The PDK used here is ASAP7 with modified .lib files: the timing, capacitance and power values were changed, while the .lef, .gds and wire RC files are unchanged. All results below are for the modified .lib, and differ from what the original PDK gives.

===== src/rtl/mips_multicycle_ctrl.sv =====
// Multicycle MIPS control FSM: sequences fetch/decode/execute/memory/writeback and drives the ALU and datapath controls.
// Optional build macro MIPS_CTRL_BNE_EN adds bne sharing the beq execute state with an inverted zero sense.
module mips_multicycle_ctrl (
  input  logic       clk,
  input  logic       rst,
  input  logic [5:0] opcode,
  input  logic [5:0] funct,
  input  logic       zero,
  output logic [2:0] alu_op,
  output logic       alu_src_a,
  output logic [1:0] alu_src_b,
  output logic [1:0] pc_src,
  output logic       pc_en,
  output logic       iord,
  output logic       mem_write,
  output logic       ir_write,
  output logic       reg_dst,
  output logic       mem_to_reg,
  output logic       reg_write,
  output logic       illegal,
  output logic [3:0] state
);

  localparam logic [3:0] S_FETCH   = 4'd0;
  localparam logic [3:0] S_DECODE  = 4'd1;
  localparam logic [3:0] S_MEMADR  = 4'd2;
  localparam logic [3:0] S_MEMRD   = 4'd3;
  localparam logic [3:0] S_MEMWB   = 4'd4;
  localparam logic [3:0] S_MEMWR   = 4'd5;
  localparam logic [3:0] S_RTYPEEX = 4'd6;
  localparam logic [3:0] S_RTYPEWB = 4'd7;
  localparam logic [3:0] S_BEQEX   = 4'd8;
  localparam logic [3:0] S_ADDIEX  = 4'd9;
  localparam logic [3:0] S_ADDIWB  = 4'd10;
  localparam logic [3:0] S_JEX     = 4'd11;

  localparam logic [5:0] OP_RTYPE = 6'b000000;
  localparam logic [5:0] OP_LW    = 6'b100011;
  localparam logic [5:0] OP_SW    = 6'b101011;
  localparam logic [5:0] OP_BEQ   = 6'b000100;
  localparam logic [5:0] OP_ADDI  = 6'b001000;
  localparam logic [5:0] OP_J     = 6'b000010;
`ifdef MIPS_CTRL_BNE_EN
  localparam logic [5:0] OP_BNE   = 6'b000101;
`endif

  localparam logic [2:0] ALU_AND = 3'b000;
  localparam logic [2:0] ALU_OR  = 3'b001;
  localparam logic [2:0] ALU_ADD = 3'b010;
  localparam logic [2:0] ALU_SUB = 3'b110;
  localparam logic [2:0] ALU_SLT = 3'b111;

  logic [3:0] state_q, state_d;
  logic       illegal_q, illegal_d;
  logic       op_legal, fn_legal;
  logic [2:0] fn_alu_op;
  logic       branch_taken;

  always_comb begin
    op_legal = 1'b0;
    case (opcode)
      OP_LW, OP_SW, OP_RTYPE, OP_BEQ, OP_ADDI, OP_J: op_legal = 1'b1;
`ifdef MIPS_CTRL_BNE_EN
      OP_BNE: op_legal = 1'b1;
`endif
      default: op_legal = 1'b0;
    endcase
  end

  // Unsupported funct still executes as ADD so the writeback state stays uniform.
  always_comb begin
    fn_legal  = 1'b1;
    fn_alu_op = ALU_ADD;
    case (funct)
      6'b100000: fn_alu_op = ALU_ADD;
      6'b100010: fn_alu_op = ALU_SUB;
      6'b100100: fn_alu_op = ALU_AND;
      6'b100101: fn_alu_op = ALU_OR;
      6'b101010: fn_alu_op = ALU_SLT;
      default:   fn_legal  = 1'b0;
    endcase
  end

`ifdef MIPS_CTRL_BNE_EN
  // Branch sense captured in DECODE: 1 means branch on not-equal.
  logic bne_q;
  always_ff @(posedge clk) begin
    if (rst) bne_q <= 1'b0;
    else if (state_q == S_DECODE) bne_q <= (opcode == OP_BNE);
  end
  assign branch_taken = zero ^ bne_q;
`else
  assign branch_taken = zero;
`endif

  assign illegal_d = ((state_q == S_DECODE) && !op_legal) ||
                     ((state_q == S_RTYPEEX) && !fn_legal);

  always_ff @(posedge clk) begin
    if (rst) begin
      state_q   <= S_FETCH;
      illegal_q <= 1'b0;
    end else begin
      state_q   <= state_d;
      illegal_q <= illegal_d;
    end
  end

  always_comb begin
    state_d = S_FETCH;
    case (state_q)
      S_FETCH:  state_d = S_DECODE;
      S_DECODE: begin
        case (opcode)
          OP_LW, OP_SW: state_d = S_MEMADR;
          OP_RTYPE:     state_d = S_RTYPEEX;
          OP_BEQ:       state_d = S_BEQEX;
`ifdef MIPS_CTRL_BNE_EN
          OP_BNE:       state_d = S_BEQEX;
`endif
          OP_ADDI:      state_d = S_ADDIEX;
          OP_J:         state_d = S_JEX;
          default:      state_d = S_FETCH;
        endcase
      end
      S_MEMADR:  state_d = (opcode == OP_SW) ? S_MEMWR : S_MEMRD;
      S_MEMRD:   state_d = S_MEMWB;
      S_RTYPEEX: state_d = S_RTYPEWB;
      S_ADDIEX:  state_d = S_ADDIWB;
      default:   state_d = S_FETCH;
    endcase
  end

  // During reset the outputs show FETCH values with every write enable held low.
  always_comb begin
    alu_op     = 3'b000;
    alu_src_a  = 1'b0;
    alu_src_b  = 2'b00;
    pc_src     = 2'b00;
    pc_en      = 1'b0;
    iord       = 1'b0;
    mem_write  = 1'b0;
    ir_write   = 1'b0;
    reg_dst    = 1'b0;
    mem_to_reg = 1'b0;
    reg_write  = 1'b0;
    case (rst ? S_FETCH : state_q)
      S_FETCH: begin
        ir_write  = 1'b1;
        alu_src_b = 2'b01;
        alu_op    = ALU_ADD;
        pc_en     = 1'b1;
      end
      S_DECODE: begin
        alu_src_b = 2'b11;
        alu_op    = ALU_ADD;
      end
      S_MEMADR, S_ADDIEX: begin
        alu_src_a = 1'b1;
        alu_src_b = 2'b10;
        alu_op    = ALU_ADD;
      end
      S_MEMRD: iord = 1'b1;
      S_MEMWB: begin
        mem_to_reg = 1'b1;
        reg_write  = 1'b1;
      end
      S_MEMWR: begin
        iord      = 1'b1;
        mem_write = 1'b1;
      end
      S_RTYPEEX: begin
        alu_src_a = 1'b1;
        alu_op    = fn_alu_op;
      end
      S_RTYPEWB: begin
        reg_dst   = 1'b1;
        reg_write = 1'b1;
      end
      S_BEQEX: begin
        alu_src_a = 1'b1;
        alu_op    = ALU_SUB;
        pc_src    = 2'b01;
        pc_en     = branch_taken;
      end
      S_ADDIWB: reg_write = 1'b1;
      S_JEX: begin
        pc_src = 2'b10;
        pc_en  = 1'b1;
      end
      default: ;
    endcase
    if (rst) begin
      pc_en     = 1'b0;
      mem_write = 1'b0;
      ir_write  = 1'b0;
      reg_write = 1'b0;
    end
  end

  assign illegal = illegal_q;
  assign state   = state_q;

endmodule


===== config.mk =====
export PLATFORM = asap7
export DESIGN_NAME = mips_multicycle_ctrl
export DESIGN_NICKNAME = d
export VERILOG_FILES = /design/src/rtl/mips_multicycle_ctrl.sv
export SDC_FILE = /design/constraint.sdc
export NUM_CORES = 1
export LEC_CHECK = 0
export BUFFER_PORTS_ARGS = -buffer_cell BUFx4_ASAP7_75t_R
export CAP_MARGIN = 20
export CORE_MARGIN = 2
export CORE_UTILIZATION = 50
export CORNER = TC
export CTS_BUF_LIST = BUFx4_ASAP7_75t_R BUFx8_ASAP7_75t_R BUFx16f_ASAP7_75t_R
export DETAILED_ROUTE_END_ITERATION = 12
export PLACE_DENSITY = 0.84
export SKIP_CTS_REPAIR_TIMING = 1
export SLEW_MARGIN = 20
export SYNTH_ARGS = -nofsm -noshare
export SYNTH_HDL_FRONTEND = slang
export SYNTH_SLANG_ARGS = --single-unit
export TC_NLDM_LIB_FILES = /design/modified/asap7sc7p5t_AO_RVT_TT_nldm_211120.lib /design/modified/asap7sc7p5t_INVBUF_RVT_TT_nldm_220122.lib /design/modified/asap7sc7p5t_OA_RVT_TT_nldm_211120.lib /design/modified/asap7sc7p5t_SIMPLE_RVT_TT_nldm_211120.lib /design/modified/asap7sc7p5t_SEQ_RVT_TT_nldm_220123.lib

===== constraint.sdc =====
# times in ps, capacitances in fF
create_clock -name clk -period 798 [get_ports clk]
set_clock_uncertainty 15 [all_clocks]
set_input_delay 239.4 -clock clk [delete_from_list [all_inputs] [get_ports clk]]
set_output_delay 239.4 -clock clk [all_outputs]
set_load 0.5 [all_outputs]

===== asap7_excerpts/config.mk =====
# Some lines of asap7/config.mk
# The design's config.mk overrides what is set with ?=.
export DONT_USE_CELLS          = *x1p*_ASAP7* *xp*_ASAP7*
export DONT_USE_CELLS          += SDF* ICG*
export IO_PLACER_H             ?= M4
export IO_PLACER_V             ?= M5
export MIN_ROUTING_LAYER       ?= M2
export MIN_CLK_ROUTING_LAYER   ?= M4
export MAX_ROUTING_LAYER       ?= M7

===== asap7_excerpts/tech.lef =====
# Some lines of asap7/lef/asap7_tech_1x_201209.lef
LAYER M2
  TYPE ROUTING ;
  DIRECTION HORIZONTAL ;
  WIDTH 0.018 ;
  PITCH 0.045 0.036 ;
END M2
LAYER M3
  TYPE ROUTING ;
  DIRECTION VERTICAL ;
  PITCH 0.036 ;
  WIDTH 0.018 ;
END M3
LAYER M4
  TYPE ROUTING ;
  DIRECTION HORIZONTAL ;
  PITCH 0.048 ;
  WIDTH 0.024 ;
END M4
LAYER M5
  TYPE ROUTING ;
  DIRECTION VERTICAL ;
  PITCH 0.048 ;
  WIDTH 0.024 ;
END M5
LAYER M6
  TYPE ROUTING ;
  DIRECTION HORIZONTAL ;
  PITCH 0.064 ;
  WIDTH 0.032 ;
END M6
LAYER M7
  TYPE ROUTING ;
  DIRECTION VERTICAL ;
  PITCH 0.064 ;
  WIDTH 0.032 ;
  TYPE ROUTING ;
  DIRECTION VERTICAL ;
END M7
# Some lines of asap7/lef/asap7sc7p5t_28_R_1x_220121a.lef
SITE asap7sc7p5t
  CLASS CORE ;
  SIZE 0.054 BY 0.270 ;
END asap7sc7p5t

===== asap7_excerpts/setRC.tcl =====
# Some lines of asap7/setRC.tcl
# Resistance in kohm and capacitance in fF, per um of wire. Final timing uses extracted values instead.
set_layer_rc -layer M2 -resistance 4.62311E-02 -capacitance 1.84542E-01
set_layer_rc -layer M3 -resistance 3.63251E-02 -capacitance 1.53955E-01
set_layer_rc -layer M4 -resistance 2.03083E-02 -capacitance 1.89434E-01
set_layer_rc -layer M5 -resistance 1.93005E-02 -capacitance 1.71593E-01
set_layer_rc -layer M6 -resistance 1.18619E-02 -capacitance 1.76146E-01
set_layer_rc -layer M7 -resistance 1.25311E-02 -capacitance 1.47030E-01
set_wire_rc -signal -resistance 3.23151E-02 -capacitance 1.73323E-01
set_wire_rc -clock -resistance 5.13971E-02 -capacitance 1.44549E-01

===== asap7_excerpts/modified/cells.lib =====
/* modified .lib: these are not the original PDK's values */
/* An excerpt, not the whole library; the values are the modified ones that the flow read. It holds,
   for a selection of cell families, the type with the most total area after synthesis of run 1. It
   also covers part of the worst setup path after synthesis of run 1. Delay tables are given for
   some arcs of that path, cut to the rows and columns near its slews and loads. The other tables
   are samples, cut to their first index points. Units and nominal conditions, the same in each
   file, are given once. Other cells, attributes and tables are omitted. */
/* /design/modified/asap7sc7p5t_AO_RVT_TT_nldm_211120.lib (modified) */
library (asap7sc7p5t_AO_RVT_TT_nldm_211120) {
  delay_model : table_lookup;
  capacitive_load_unit (1,ff);
  leakage_power_unit : "1pW";
  time_unit : "1ps";
  voltage_unit : "1V";
  nom_voltage : 0.7;
  lu_table_template (delay_template_7x7_x1) {
    variable_1 : input_net_transition;
    variable_2 : total_output_net_capacitance;
  }
  power_lut_template (power_template_7x7_x1) {
    variable_1 : input_transition_time;
    variable_2 : total_output_net_capacitance;
  }
  cell (AO21x1_ASAP7_75t_R) {
    area : 0.08748;
    leakage_power () {
      value : 205.053;
    }
    pin (Y) {
      direction : output;
      function : "(A1 * A2) + (B)";
      timing () {
        related_pin : "A1";
        timing_sense : positive_unate;
        timing_type : combinational;
        cell_rise (delay_template_7x7_x1) {
          index_1 ("5, 10");
          index_2 ("0.72, 1.44, 2.88");
          values ( \
            "19.1845, 22.9499, 29.7921", \
            "20.4592, 24.2228, 31.0587" \
          );
        }
      }
      internal_power () {
        related_pin : "B";
        when : "(!A1 * !A2)";
        rise_power (power_template_7x7_x1) {
          index_1 ("5, 10");
          index_2 ("0.72, 1.44");
          values ( \
            "0.102083, 0.106177", \
            "0.0978811, 0.101744" \
          );
        }
      }
    }
    pin (A1) {
      direction : input;
      capacitance : 0.67279;
      rise_capacitance : 0.67279;
      fall_capacitance : 0.66245;
    }
    pin (A2) {
      direction : input;
      capacitance : 0.689724;
      rise_capacitance : 0.689724;
      fall_capacitance : 0.689228;
    }
    pin (B) {
      direction : input;
      capacitance : 0.690592;
      rise_capacitance : 0.683057;
      fall_capacitance : 0.690592;
    }
  }
}
/* /design/modified/asap7sc7p5t_INVBUF_RVT_TT_nldm_220122.lib (modified) */
library (asap7sc7p5t_INVBUF_RVT_TT_nldm_211120) {
  lu_table_template (delay_template_7x7_x1) {
    variable_1 : input_net_transition;
    variable_2 : total_output_net_capacitance;
  }
  cell (BUFx3_ASAP7_75t_R) {
    area : 0.08748;
    leakage_power () {
      value : 401.087;
    }
    pin (Y) {
      direction : output;
      function : "A";
    }
    pin (A) {
      direction : input;
      capacitance : 0.837355;
      rise_capacitance : 0.837355;
      fall_capacitance : 0.837323;
    }
  }
  cell (BUFx4f_ASAP7_75t_R) {
    area : 0.11664;
    pin (Y) {
      direction : output;
      function : "A";
      timing () {
        related_pin : "A";
        timing_sense : positive_unate;
        timing_type : combinational;
        cell_fall (delay_template_7x7_x1) {
          index_1 ("5, 10, 20");
          index_2 ("5.76, 11.52");
          values ( \
            "20.3816, 25.5281", \
            "22.0761, 27.2445", \
            "25.6814, 30.837" \
          );
        }
      }
    }
    pin (A) {
      direction : input;
      capacitance : 1.33557;
      rise_capacitance : 1.33557;
      fall_capacitance : 1.33499;
    }
  }
  cell (INVx1_ASAP7_75t_R) {
    area : 0.04374;
    leakage_power () {
      value : 63.9485;
    }
    pin (Y) {
      direction : output;
      function : "!A";
    }
    pin (A) {
      direction : input;
      capacitance : 0.712917;
      rise_capacitance : 0.712917;
      fall_capacitance : 0.712594;
    }
  }
  cell (INVx3_ASAP7_75t_R) {
    area : 0.0729;
    pin (Y) {
      direction : output;
      function : "!A";
      timing () {
        related_pin : "A";
        timing_sense : negative_unate;
        timing_type : combinational;
        cell_rise (delay_template_7x7_x1) {
          index_1 ("10, 20");
          index_2 ("1.44, 2.88, 5.76");
          values ( \
            "7.41452, 9.5877, 13.4626", \
            "9.8439, 12.7393, 17.2618" \
          );
        }
      }
    }
    pin (A) {
      direction : input;
      capacitance : 2.03189;
      rise_capacitance : 2.0306;
      fall_capacitance : 2.03189;
    }
  }
}
/* /design/modified/asap7sc7p5t_OA_RVT_TT_nldm_211120.lib (modified) */
library (asap7sc7p5t_OA_RVT_TT_nldm_211120) {
  lu_table_template (delay_template_7x7_x1) {
    variable_1 : input_net_transition;
    variable_2 : total_output_net_capacitance;
  }
  cell (OA211x2_ASAP7_75t_R) {
    area : 0.11664;
    leakage_power () {
      value : 220.24;
    }
    pin (Y) {
      direction : output;
      function : "(A1 * B * C) + (A2 * B * C)";
      timing () {
        related_pin : "A1";
        timing_sense : positive_unate;
        timing_type : combinational;
        cell_rise (delay_template_7x7_x1) {
          index_1 ("5, 10, 20");
          index_2 ("1.44, 2.88");
          values ( \
            "37.7713, 43.7825", \
            "39.7944, 45.813", \
            "44.2382, 50.2351" \
          );
        }
      }
    }
    pin (A1) {
      direction : input;
      capacitance : 0.47833;
      rise_capacitance : 0.473461;
      fall_capacitance : 0.47833;
    }
    pin (A2) {
      direction : input;
      capacitance : 0.50657;
      rise_capacitance : 0.506318;
      fall_capacitance : 0.50657;
    }
    pin (B) {
      direction : input;
      capacitance : 0.385936;
      rise_capacitance : 0.385936;
      fall_capacitance : 0.379798;
    }
    pin (C) {
      direction : input;
      capacitance : 0.396365;
      rise_capacitance : 0.396365;
      fall_capacitance : 0.387939;
    }
  }
}
/* /design/modified/asap7sc7p5t_SIMPLE_RVT_TT_nldm_211120.lib (modified) */
library (asap7sc7p5t_SIMPLE_RVT_TT_nldm_211120) {
  lu_table_template (delay_template_7x7_x1) {
    variable_1 : input_net_transition;
    variable_2 : total_output_net_capacitance;
  }
  power_lut_template (power_template_7x7_x1) {
    variable_1 : input_transition_time;
    variable_2 : total_output_net_capacitance;
  }
  cell (AND2x2_ASAP7_75t_R) {
    area : 0.08748;
    leakage_power () {
      value : 290.585;
    }
    pin (Y) {
      direction : output;
      function : "(A * B)";
      timing () {
        related_pin : "A";
        timing_sense : positive_unate;
        timing_type : combinational;
        cell_rise (delay_template_7x7_x1) {
          index_1 ("10, 20, 40");
          index_2 ("1.44, 2.88");
          values ( \
            "30.4333, 35.6999", \
            "33.8367, 39.0943", \
            "39.4326, 44.7781" \
          );
        }
      }
      timing () {
        related_pin : "B";
        timing_sense : positive_unate;
        timing_type : combinational;
        cell_rise (delay_template_7x7_x1) {
          index_1 ("10, 20, 40, 80");
          index_2 ("1.44, 2.88");
          values ( \
            "30.7213, 35.9852", \
            "35.1715, 40.3966", \
            "42.611, 47.9638", \
            "52.4509, 57.862" \
          );
        }
      }
    }
    pin (A) {
      direction : input;
      capacitance : 0.45916;
      rise_capacitance : 0.45916;
      fall_capacitance : 0.446598;
    }
    pin (B) {
      direction : input;
      capacitance : 0.500006;
      rise_capacitance : 0.499724;
      fall_capacitance : 0.500006;
    }
  }
  cell (AND3x1_ASAP7_75t_R) {
    area : 0.08748;
    pin (Y) {
      direction : output;
      function : "(A * B * C)";
      timing () {
        related_pin : "C";
        timing_sense : positive_unate;
        timing_type : combinational;
        cell_rise (delay_template_7x7_x1) {
          index_1 ("5, 10, 20");
          index_2 ("1.44, 2.88, 5.76");
          values ( \
            "39.4934, 48.9385, 66.173", \
            "40.919, 50.3522, 67.6011", \
            "43.4617, 52.8721, 70.1118" \
          );
        }
      }
    }
    pin (A) {
      direction : input;
      capacitance : 0.560267;
      rise_capacitance : 0.559647;
      fall_capacitance : 0.560267;
    }
    pin (B) {
      direction : input;
      capacitance : 0.525364;
      rise_capacitance : 0.525364;
      fall_capacitance : 0.514046;
    }
    pin (C) {
      direction : input;
      capacitance : 0.524675;
      rise_capacitance : 0.524675;
      fall_capacitance : 0.512313;
    }
  }
  cell (NAND2x1_ASAP7_75t_R) {
    area : 0.08748;
    leakage_power () {
      value : 208.017;
    }
    pin (Y) {
      direction : output;
      function : "(!A) + (!B)";
      timing () {
        related_pin : "A";
        timing_sense : negative_unate;
        timing_type : combinational;
        cell_rise (delay_template_7x7_x1) {
          index_1 ("5, 10, 20");
          index_2 ("0.72, 1.44");
          values ( \
            "15.0468, 19.3449", \
            "17.5341, 21.9733", \
            "22.8385, 27.194" \
          );
        }
      }
    }
    pin (A) {
      direction : input;
      capacitance : 0.910968;
      rise_capacitance : 0.910968;
      fall_capacitance : 0.877653;
    }
    pin (B) {
      direction : input;
      capacitance : 0.911105;
      rise_capacitance : 0.909736;
      fall_capacitance : 0.911105;
    }
  }
  cell (NOR2x1_ASAP7_75t_R) {
    area : 0.08748;
    leakage_power () {
      value : 187.924;
    }
    pin (Y) {
      direction : output;
      function : "(!A * !B)";
      timing () {
        related_pin : "A";
        timing_sense : negative_unate;
        timing_type : combinational;
        cell_rise (delay_template_7x7_x1) {
          index_1 ("5, 10, 20");
          index_2 ("0.72, 1.44");
          values ( \
            "8.45149, 11.0064", \
            "9.82071, 12.3957", \
            "11.9946, 14.86" \
          );
        }
      }
    }
    pin (A) {
      direction : input;
      capacitance : 1.17159;
      rise_capacitance : 1.12758;
      fall_capacitance : 1.17159;
    }
    pin (B) {
      direction : input;
      capacitance : 1.1901;
      rise_capacitance : 1.1901;
      fall_capacitance : 1.18721;
    }
  }
  cell (OR3x1_ASAP7_75t_R) {
    area : 0.08748;
    leakage_power () {
      value : 165.961;
    }
    pin (Y) {
      direction : output;
      function : "(A) + (B) + (C)";
      timing () {
        related_pin : "A";
        timing_sense : positive_unate;
        timing_type : combinational;
        cell_rise (delay_template_7x7_x1) {
          index_1 ("5, 10, 20");
          index_2 ("0.72, 1.44, 2.88");
          values ( \
            "15.3004, 18.8197, 25.5078", \
            "17.2275, 20.7401, 27.4388", \
            "20.5337, 24.0549, 30.7609" \
          );
        }
      }
      internal_power () {
        related_pin : "C";
        rise_power (power_template_7x7_x1) {
          index_1 ("5, 10, 20");
          index_2 ("0.72, 1.44, 2.88");
          values ( \
            "0.0850066, 0.0885632, 0.0916318", \
            "0.0818724, 0.0853629, 0.0889882", \
            "0.0786101, 0.0813395, 0.0843222" \
          );
        }
      }
    }
    pin (A) {
      direction : input;
      capacitance : 0.804452;
      rise_capacitance : 0.804452;
      fall_capacitance : 0.8016;
    }
    pin (B) {
      direction : input;
      capacitance : 0.752164;
      rise_capacitance : 0.73677;
      fall_capacitance : 0.752164;
    }
    pin (C) {
      direction : input;
      capacitance : 0.752553;
      rise_capacitance : 0.735723;
      fall_capacitance : 0.752553;
    }
  }
  cell (XNOR2x2_ASAP7_75t_R) {
    area : 0.16038;
    leakage_power () {
      value : 591.342;
    }
    pin (Y) {
      direction : output;
      function : "(A * B) + (!A * !B)";
      timing () {
        related_pin : "A";
        timing_sense : positive_unate;
        timing_type : combinational;
        when : "B";
        cell_rise (delay_template_7x7_x1) {
          index_1 ("5, 10, 20");
          index_2 ("1.44, 2.88");
          values ( \
            "27.2598, 31.8603", \
            "28.6971, 33.297", \
            "31.4956, 36.0803" \
          );
        }
      }
    }
    pin (A) {
      direction : input;
      capacitance : 1.26445;
      rise_capacitance : 1.25891;
      fall_capacitance : 1.26445;
    }
    pin (B) {
      direction : input;
      capacitance : 1.22245;
      rise_capacitance : 1.22245;
      fall_capacitance : 1.0865;
    }
  }
}
/* /design/modified/asap7sc7p5t_SEQ_RVT_TT_nldm_220123.lib (modified) */
library (asap7sc7p5t_SEQ_RVT_TT_nldm_220123) {
  lu_table_template (delay_template_7x7) {
    variable_1 : input_net_transition;
    variable_2 : total_output_net_capacitance;
  }
  power_lut_template (passive_power_template_7x1) {
    variable_1 : input_transition_time;
  }
  cell (DFFHQNx1_ASAP7_75t_R) {
    area : 0.2916;
    leakage_power () {
      value : 627.182;
    }
    pin (QN) {
      direction : output;
      function : "IQN";
      timing () {
        related_pin : "CLK";
        timing_sense : non_unate;
        timing_type : rising_edge;
        cell_rise (delay_template_7x7) {
          index_1 ("5, 10");
          index_2 ("0.72, 1.44, 2.88");
          values ( \
            "48.2922, 53.3113, 61.4857", \
            "50.0696, 55.0944, 63.2706" \
          );
        }
      }
    }
    pin (CLK) {
      direction : input;
      capacitance : 0.583925;
      rise_capacitance : 0.583594;
      fall_capacitance : 0.583925;
      internal_power () {
        when : "(!D * !QN)";
        fall_power (passive_power_template_7x1) {
          index_1 ("5, 10, 20");
          values ( \
            "0.482023, 0.47914, 0.474185" \
          );
        }
      }
    }
    pin (D) {
      direction : input;
      capacitance : 0.687351;
      rise_capacitance : 0.687351;
      fall_capacitance : 0.683518;
    }
    ff (IQN,IQNN) {
      clocked_on : "CLK";
      next_state : "!D";
    }
  }
}

# results with the modified .lib
## Word-level counts from Yosys, hierarchy flattened

Index checks and enable logic that the tools add are counted.

- Word-level logic and storage cells: 67
- Flip-flop bits (word level): 5
- Output and inout bits: 20

- Multiplexer cells: 22
- Reductions and logical operators: 17
- Equal/unequal tests: 26

Operators with widths:

| kind | count |
|---|---|
| equality test 6 bit (second input constant) | 7 |
| case mux 4 bit (6 select lines) | 1 |
| equality test 4 x 3 -> 1 bit (second input constant) | 5 |
| equality test 4 bit (second input constant) | 5 |
| case mux 4 bit (5 select lines) | 1 |
| equality test 4 x 2 -> 1 bit (second input constant) | 4 |
| 2-to-1 mux 1 bit | 13 |
| case mux 3 bit (4 select lines) | 1 |
| case mux 3 bit (3 select lines) | 1 |
| equality test 4 x 1 -> 1 bit (second input constant) | 2 |
| logical NOT 4 bit | 2 |
| OR reduction 2 bit | 4 |
| OR reduction 4 bit | 2 |
| equality test 6 x 2 -> 1 bit (second input constant) | 1 |
| equality test 6 x 3 -> 1 bit (second input constant) | 1 |
| equality test 6 x 4 -> 1 bit (second input constant) | 1 |
| logical NOT 6 bit | 1 |
| case mux 2 bit (3 select lines) | 1 |
| OR reduction 6 bit | 1 |
| OR reduction 5 bit | 1 |
| 2-to-1 mux 4 bit | 1 |
| case mux 2 bit (2 select lines) | 1 |
| 2-to-1 mux 3 bit | 1 |
| OR reduction 3 bit | 1 |
| other kinds (4) | 6 |

## Depth between registers and ports, before layout

Gate-level depths: netlist of run 1.

- Depth after elaboration: 6
- Depth in mapped cells: 5

## Worst setup path after synthesis of run 1

OpenSTA, ideal clock, no wires.

- Path type: in2out
- Start: input port rst
- End: output port alu_op[0]
- Stages on the path: 5
- Arrival: 392.3 ps
- Path slack: 151.3 ps
- Required time: 543.6 ps
- Path through: BUFx4f INVx3 AND3x1 AND2x2 AND2x2

- Longest elaborated chain between the ends: 4

Ends and longest elaborated chain:

| element | RTL line | text |
|---|---|---|
| start, declared | 5 | `input logic rst,` |
| 2-to-1 mux 4 bit * | 147 | `case (rst ? S_FETCH : state_q)` |
| equality test 4 x 2 -> 1 bit (tied with other cells) | 147 |  |
| OR reduction 4 bit (no source line) | -- |  |
| case mux 3 bit (3 select lines) * | 147 |  |
| end, declared | 9 | `output logic [2:0] alu_op,` |

Mark *: on every way between the ends. The rest lies on a longest branch, timed or not.

## Worst setup path in the final report of run 1

Same ends and word-level chain as after synthesis.

## Cells and area after synthesis of run 1, for the excerpt's cell types

Instances and area:

| cell | count | area of all instances (um^2) |
|---|---|---|
| DFFHQNx1 | 5 | 1.458 |
| AO21x1 | 10 | 0.875 |
| OR3x1 | 10 | 0.875 |
| AND2x2 | 7 | 0.612 |
| OA211x2 | 5 | 0.583 |
| INVx1 | 12 | 0.525 |
| AND3x1 | 4 | 0.350 |
| NOR2x1 | 3 | 0.262 |
| BUFx3 | 2 | 0.175 |
| NAND2x1 | 2 | 0.175 |
| XNOR2x2 | 1 | 0.160 |
| BUFx4f | 1 | 0.117 |
| INVx3 | 1 | 0.073 |
| types not in the excerpt (17) | 32 | 3.645 |
| all cells | 95 | 9.885 |

## Worst setup path after synthesis of run 1, arc by arc

OpenSTA, ideal clock, no wires.

- Path type: in2out
- Arrival at the input port: 239.4 ps

Arc by arc:

| cell | timing arc | edge in and out | slew at the input (ps) | fanout | output load (fF) | cell delay (ps) | output arrival (ps) |
|---|---|---|---|---|---|---|---|
| BUFx4f | A->Y | fall->fall | 0.0 | 8 | 9.14 | 21.7 | 261.1 |
| INVx3 | A->Y | fall->rise | 19.7 | 7 | 3.48 | 13.6 | 274.7 |
| AND3x1 | C->Y | rise->rise | 15.4 | 3 | 1.96 | 45.7 | 320.4 |
| AND2x2 | B->Y | rise->rise | 34.8 | 3 | 1.68 | 41.6 | 362.0 |
| AND2x2 | A->Y | rise->rise | 19.7 | 1 | 0.50 | 30.3 | 392.3 |

- Arrival: 392.3 ps
- Required time: 543.6 ps
- Path slack: 151.3 ps

# results with the modified .lib
==> results.md, run 1 <==
- Syn Area/Cell: 0.1041 sq um
- Drt total wl: 279 microns
- Largest fanout on the critical path: 8
- Top post-synthesis cells by area: DFFHQNx1 (15%), AO21x1 (8.8%), OR3x1 (8.8%)
- Cell with the most instances after synthesis: INVx1
- Total track usage: 4.765%
- Worst-path clk slew: 12 ps
- Drt drc: 0
- IO Port Bufs: 34
- Std-Cell Rows: 15
- Sequential power share: 31.2%
- WS Path Type: in -> out
- Worst rel slew slack: 60.32%
- Hold Path End: state[3]
- CTS tree: built
- Slew at the pin with the worst max-slew slack: 127.0 ps
- Critical Path RT: 544 ps
- Area leader, netlist: DFFHQNx1
- Final period util: 86.85%
- Area of the multi-input gates: 7.159 sq um
- Internal Power: 14.47 uW
- Logic gate share of total power: 34.4%
- # IOs: 35
- Vias per cell: 6.475
- M3 GRT Util: 9.889%
- First-pass GRT wire length: 439 microns
- FF-to-FF Start: state[1]
- Source of the worst hold timing path: state[2]
- R2r endpoint: state[0]
- CTS root buf: BUFx4
- Main synth FF type: DFFHQNx1
- Largest net degree at the start of global routing: 15
- Area delta synth->final: 43.07%
- Busiest layer in global routing: M3
- Post-synth cell types: 30
- DR vias: 1023
- Post-route ant nets: 0
- Overflow after GRT: 0
- Core Box Area: 17.71 sq um
- Max-Cap Viols: 0
- WL/cell: 1.766 microns
- M2 Usage GRT: 9.123%
- Maximum clock frequency: 1443 MHz
- Post-synthesis register bit count: 5
- Syn. warnings: 1
- M2 Routed Length: 91 microns
- RSZ-0062 raised after global routing: false
- Number of H-tree levels: 1
- Antenna fix cells: 0
- Fin nets: 144
- Status: completed
- Final worst path period need: 693.1 ps
- Ys async rst share: 0%
- Fin area: 14.14 sq um
- Sequential fraction of the synthesis area: 14.75%
- Worst reg-to-reg setup slack: 486 ps
- DR iter-0 viols: 62
- LEAKAGE: 0.02826 uW
- Die H: 8.446 microns
- Initial Util: 55.80%
- Die X-Extent: 8.446 microns
- Final Max Slew Viols: 0
- Clk buf depth: 2
- Register area: 1.458 sq um
- Fin. Hold Viols: 0
- Clock network fraction of design power: 34.4%
- R2r worst-path depth: 4
- Layout fillers: 104
- Worst vdd ir: 531.5 uV
- Sw Ratio: 37.84%
- CP Capture Type: output pin
- Synthesized instance count: 95
- GRT M4 Usage: 1.949%
- Skew-Pair Late Insertion Delay: 46 ps
- Top cells by count, synth: INVx1 (12), AO21x1 (10), OR3x1 (10), AND2x2 (7)
- GP Congestion: 0.5607
- Hold_ws: 95.65 ps
- Net Count, Synth: 110
- DP Area: 13.79 sq um
- M3 routed WL: 134 microns
- CP arrival: 439 ps
- Cts bufs inserted: 3
- Top cell type's share of synthesized area: 14.75%
- Worst hold path class: reg -> reg
- Die area: 71.33 sq um
- DP HPWL: 238.6 microns
- Clk sinks: 5
- Synthesized cell area: 9.885 sq um
- WL M4: 38 microns
- Vias in the first global route: 920
- Share of post-route cells with drive strength above 1: 50.00%
- Hold Path Depth: 1
- Power Dens Cells: 1649 nW/um^2
- Setup crit start kind: input port
- Pre-Repair DR Iteration Count: 4
- Setup Viol. Count Final: 0
- Sw Pwr: 8.825 uW
- Total Neg Setup Slack: 0 ps
sequential cells by signal, indices dropped and copies added (netlist names):
signal / cells
state: 4
illegal: 1
stage by stage:
| stage | setup WS, ps | instances | utilization (%) | power, uW |
|---|---|---|---|---|
| finish | 104.9 | 158 | 79.84 | 23.32 |
| global route | 100.7 | 158 | 79.84 | 24.06 |
| CTS | 106.2 | 158 | 79.84 | 23.33 |
| detailed placement | 106.6 | 154 | 77.86 | 15.45 |
| global placement | 109.5 | 154 | 77.86 | 15.32 |
| floorplan | 151.3 | 95 | - | 12.23 |
layout by cell type (no fill, tap or decap), types with 3 or more instances in the layout:
master    instances
AND2x2            7
INVx2             4
OR3x1            10
OAI21x1           3
OA21x2            4
AND3x1            4
NOR2x1            3
INVx1            13
BUFx4            37
AO21x1           10
OA211x2           5
DFFHQNx1          5
layout make-up:
cell class | count | area share, %
multi-input cells | 68 | 50.62
inverters | 17 | 5.876
repair buffers | 34 | 24.54
clock buffers | 3 | 2.165
well taps | 30 | 6.186
clock inverters | 1 | 0.3093
flip-flops and latches | 5 | 10.31
worst max-delay path by stage:
stage / slack (ps) / end / from / cells after the start
2_1_floorplan: 151 / alu_op[0] / rst / 5
3_3_place_gp: 110 / alu_op[0] / rst / 6
3_5_place_dp: 107 / alu_op[0] / rst / 6
4_1_cts: 106 / alu_op[0] / rst / 6
5_1_grt: 101 / alu_op[0] / rst / 6
6_report: 105 / alu_op[0] / rst / 6
logic make-up (layout without fill, tap and decap cells):
group | after synthesis | after routing | synth area share, %
AOI/OAI and AO/OA | 29 | 29 | 33.04
DFF | 5 | 5 | 14.75
and+or+nand+nor | 38 | 38 | 37.76
buffers and inverters | 22 | 55 | 12.83
xor gates and xnor gates | 1 | 1 | 1.622
per-layer routing:
layer / share of wire [%] / up-vias
M7: 0 / -
M6: 0 / 0
M5: 5.4 / 0
M4: 14 / 19
M3: 48 / 82
M2: 33 / 520
M1: - / 402
power by group through the flow:
stage	combinational (uW)	clock, uW	sequential (uW)
2_1_floorplan	5.30	0	6.93
3_3_place_gp	7.89	0	7.43
3_5_place_dp	8.02	0	7.43
4_1_cts	8.03	8.04	7.27
5_1_grt	8.39	8.36	7.31
6_report	8.02	8.02	7.27
critical path, stage by stage:
cell	delay, ps
BUFx4	32
INVx3	17
AND3x1	49
AND2x2	44
AND2x2	32
BUFx4	24
No activity file was read; power rests on OpenSTA's default activity.
==> inputs of run 2 (changes only) <==
--- a/config.mk
+++ b/config.mk
@@ -7,12 +7,14 @@
 export LEC_CHECK = 0
 export BUFFER_PORTS_ARGS = -buffer_cell BUFx4_ASAP7_75t_R
 export CAP_MARGIN = 20
+export CELL_PAD_IN_SITES_DETAIL_PLACEMENT = 1
+export CELL_PAD_IN_SITES_GLOBAL_PLACEMENT = 2
 export CORE_MARGIN = 2
-export CORE_UTILIZATION = 50
+export CORE_UTILIZATION = 28
 export CORNER = TC
 export CTS_BUF_LIST = BUFx4_ASAP7_75t_R BUFx8_ASAP7_75t_R BUFx16f_ASAP7_75t_R
 export DETAILED_ROUTE_END_ITERATION = 12
-export PLACE_DENSITY = 0.84
+export PLACE_DENSITY_LB_ADDON = 0.1
 export SKIP_CTS_REPAIR_TIMING = 1
 export SLEW_MARGIN = 20
 export SYNTH_ARGS = -nofsm -noshare
# results with the modified .lib
==> run 2 against run 1 <==
Effect of this change: combinational power down 0.5%; cell area up 2.5%; sequential share of layout area down 0.25 points; via count down 6.4%; cell count up 7.6%; sequential power about the same; highest routed layer unchanged.
==> results.md, run 2 (synthesis results as in run 1) <==
- Status: completed
- WS Path Type: in -> out
- Share of post-route cells with drive strength above 1: 50.00% (unchanged)
- Worst hold path class: reg -> reg
- Fin nets: 144 (unchanged)
- Final Max Slew Viols: 0 (unchanged)
- Worst vdd ir: 788.0 uV (+48%)
- Setup WS pre-CTS: 105.4 ps (-1.152 ps)
- Maximum clock frequency: 1445 MHz (+0.17%)
- Worst rel slew slack: 60.25% (-0.072 points)
- Slew at the pin with the worst max-slew slack: 127.2 ps (+0.2296 ps)
- Die H: 9.941 microns (+18%)
- Fin. Hold Viols: 0 (unchanged)
- Top sig layer: M5
- Core Box Area: 33.37 sq um (+88%)
- DR vias: 958 (-6.4%)
- WL/cell: 1.841 microns (+4.3%)
- DR iter-0 viols: 12 (-81%)
- Largest net degree at the start of global routing: 15 (unchanged)
- # IOs: 35 (unchanged)
- CTS tree: built
- CP arrival: 438 ps (about the same)
- R2r worst-path depth: 4 (unchanged)
- Antenna fix cells: 0 (unchanged)
- Worst-path clk slew: 12 ps (about the same)
- RSZ-0062 raised after global routing: false
- Final worst path period need: 691.9 ps (-1.157 ps)
- Setup crit start kind: input port
- DP Area: 14.14 sq um (+2.5%)
- IO Port Bufs: 34 (unchanged)
- WL M4: 39 microns (+2.6%)
- Hold Path Depth: 1 (unchanged)
- Power Dens Cells: 1614 nW/um^2 (-2.2%)
- Max-Cap Viols: 0 (unchanged)
- GP Congestion: 0.4733 (-16%)
- Final worst setup slack: 106.1 ps (+1.157 ps)
- Overflow after GRT: 0 (unchanged)
- Critical Path RT: 544 ps (about the same)
- Area delta synth->final: 46.61%
- DP HPWL: 265 microns (+11%)
- Total track usage: 4.003% (-0.76 points)
- Number of H-tree levels: 1 (unchanged)
- M2 Routed Length: 124 microns (+36%)
- Leading cell types in the layout, fill and taps excluded: BUFx4 (37), INVx1 (13), AO21x1 (10), OR3x1 (10), AND2x2 (7)
- CTS root buf: BUFx4
- Clk sinks: 5 (unchanged)
- Drt drc: 0 (unchanged)
- Die area: 98.82 sq um (+39%)
- Max reg flops: 4 (unchanged)
- Setup Viol. Count Final: 0 (unchanged)
- Final period util: 86.70% (-0.14 points)
- Skew-Pair Late Insertion Delay: 46 ps (about the same)
- Vias per cell: 5.635 (-13%)
- Total Neg Setup Slack: 0 ps (unchanged)
- CP Capture Type: output pin
- LEAKAGE: 0.02826 uW (unchanged)
- Clk buf depth: 2 (unchanged)
- Fin area: 14.49 sq um (+2.5%)
- Layout fillers: 240 (+130%)
- Initial Util: 29.62% (-26 points)
- Cts bufs inserted: 3 (unchanged)
- Post-route ant nets: 0 (unchanged)
- Die X-Extent: 9.941 microns (+18%)
- Std-Cell Rows: 21 (+6)
- Drt total wl: 313 microns (+12%)
- Largest fanout on the critical path: 8 (unchanged)
- Commonest non-fill, non-tap cell in the layout: BUFx4
- Pre-Repair DR Iteration Count: 2 (-2)
- Vias in the first global route: 979 (+6.4%)
- First-pass GRT wire length: 506 microns (+15%)
- M3 routed WL: 133 microns (-0.75%)
-- run 2: where the power goes --
group          switching (uW)  internal [uW]  leakage, uW
Clock                    4.02           4.09     0.000734
Sequential              0.722           6.57      0.00303
Combinational            4.15           3.81       0.0245
Total                    8.89           14.5       0.0283
-- run 2: layout make-up --
class                      count  area, sq um  share of cell area [%]
timing repair buffer          34        3.470                   23.94
clock inverter                 1      0.04374                  0.3018
sequential                     5        1.458                   10.06
inverter                      17       0.8311                   5.734
tap                           42        1.225                   8.451
clock buffer                   3       0.3062                   2.113
multi-input combinational     68        7.159                   49.40
-- run 2: final timing paths --
| check | start | end | slack (ps) |
|---|---|---|---|
| max | rst | alu_op[0] | 106 |
| min | state[2] | state[3] | 94 |
| max reg2reg | state[1] | state[0] | 483 |
| min reg2reg | state[2] | state[3] | 94 |
-- run 2: worst max-delay path: stages --
cell	delay, ps
BUFx4	32
INVx3	17
AND3x1	48
AND2x2	45
AND2x2	32
BUFx4	23
-- run 2: through the flow --
stage | hold slack, ps | utilization [%] | cells | power [uW]
CTS | 95.02 | 43.43 | 170 | 23.63
detailed placement | 95.06 | 42.38 | 166 | 15.53
global route | 101.8 | 43.43 | 170 | 24.36
floorplan | 83.08 | - | 95 | 12.23
global placement | 94.11 | 42.38 | 166 | 15.48
finish | 94.29 | 43.43 | 170 | 23.38
-- run 2: per-layer routing --
layer	GRT usage, %	vias up
M5	1.376	0
M4	3.279	16
M6	0	0
M3	6.923	50
M7	0	-
M1	-	402
M2	8.226	490
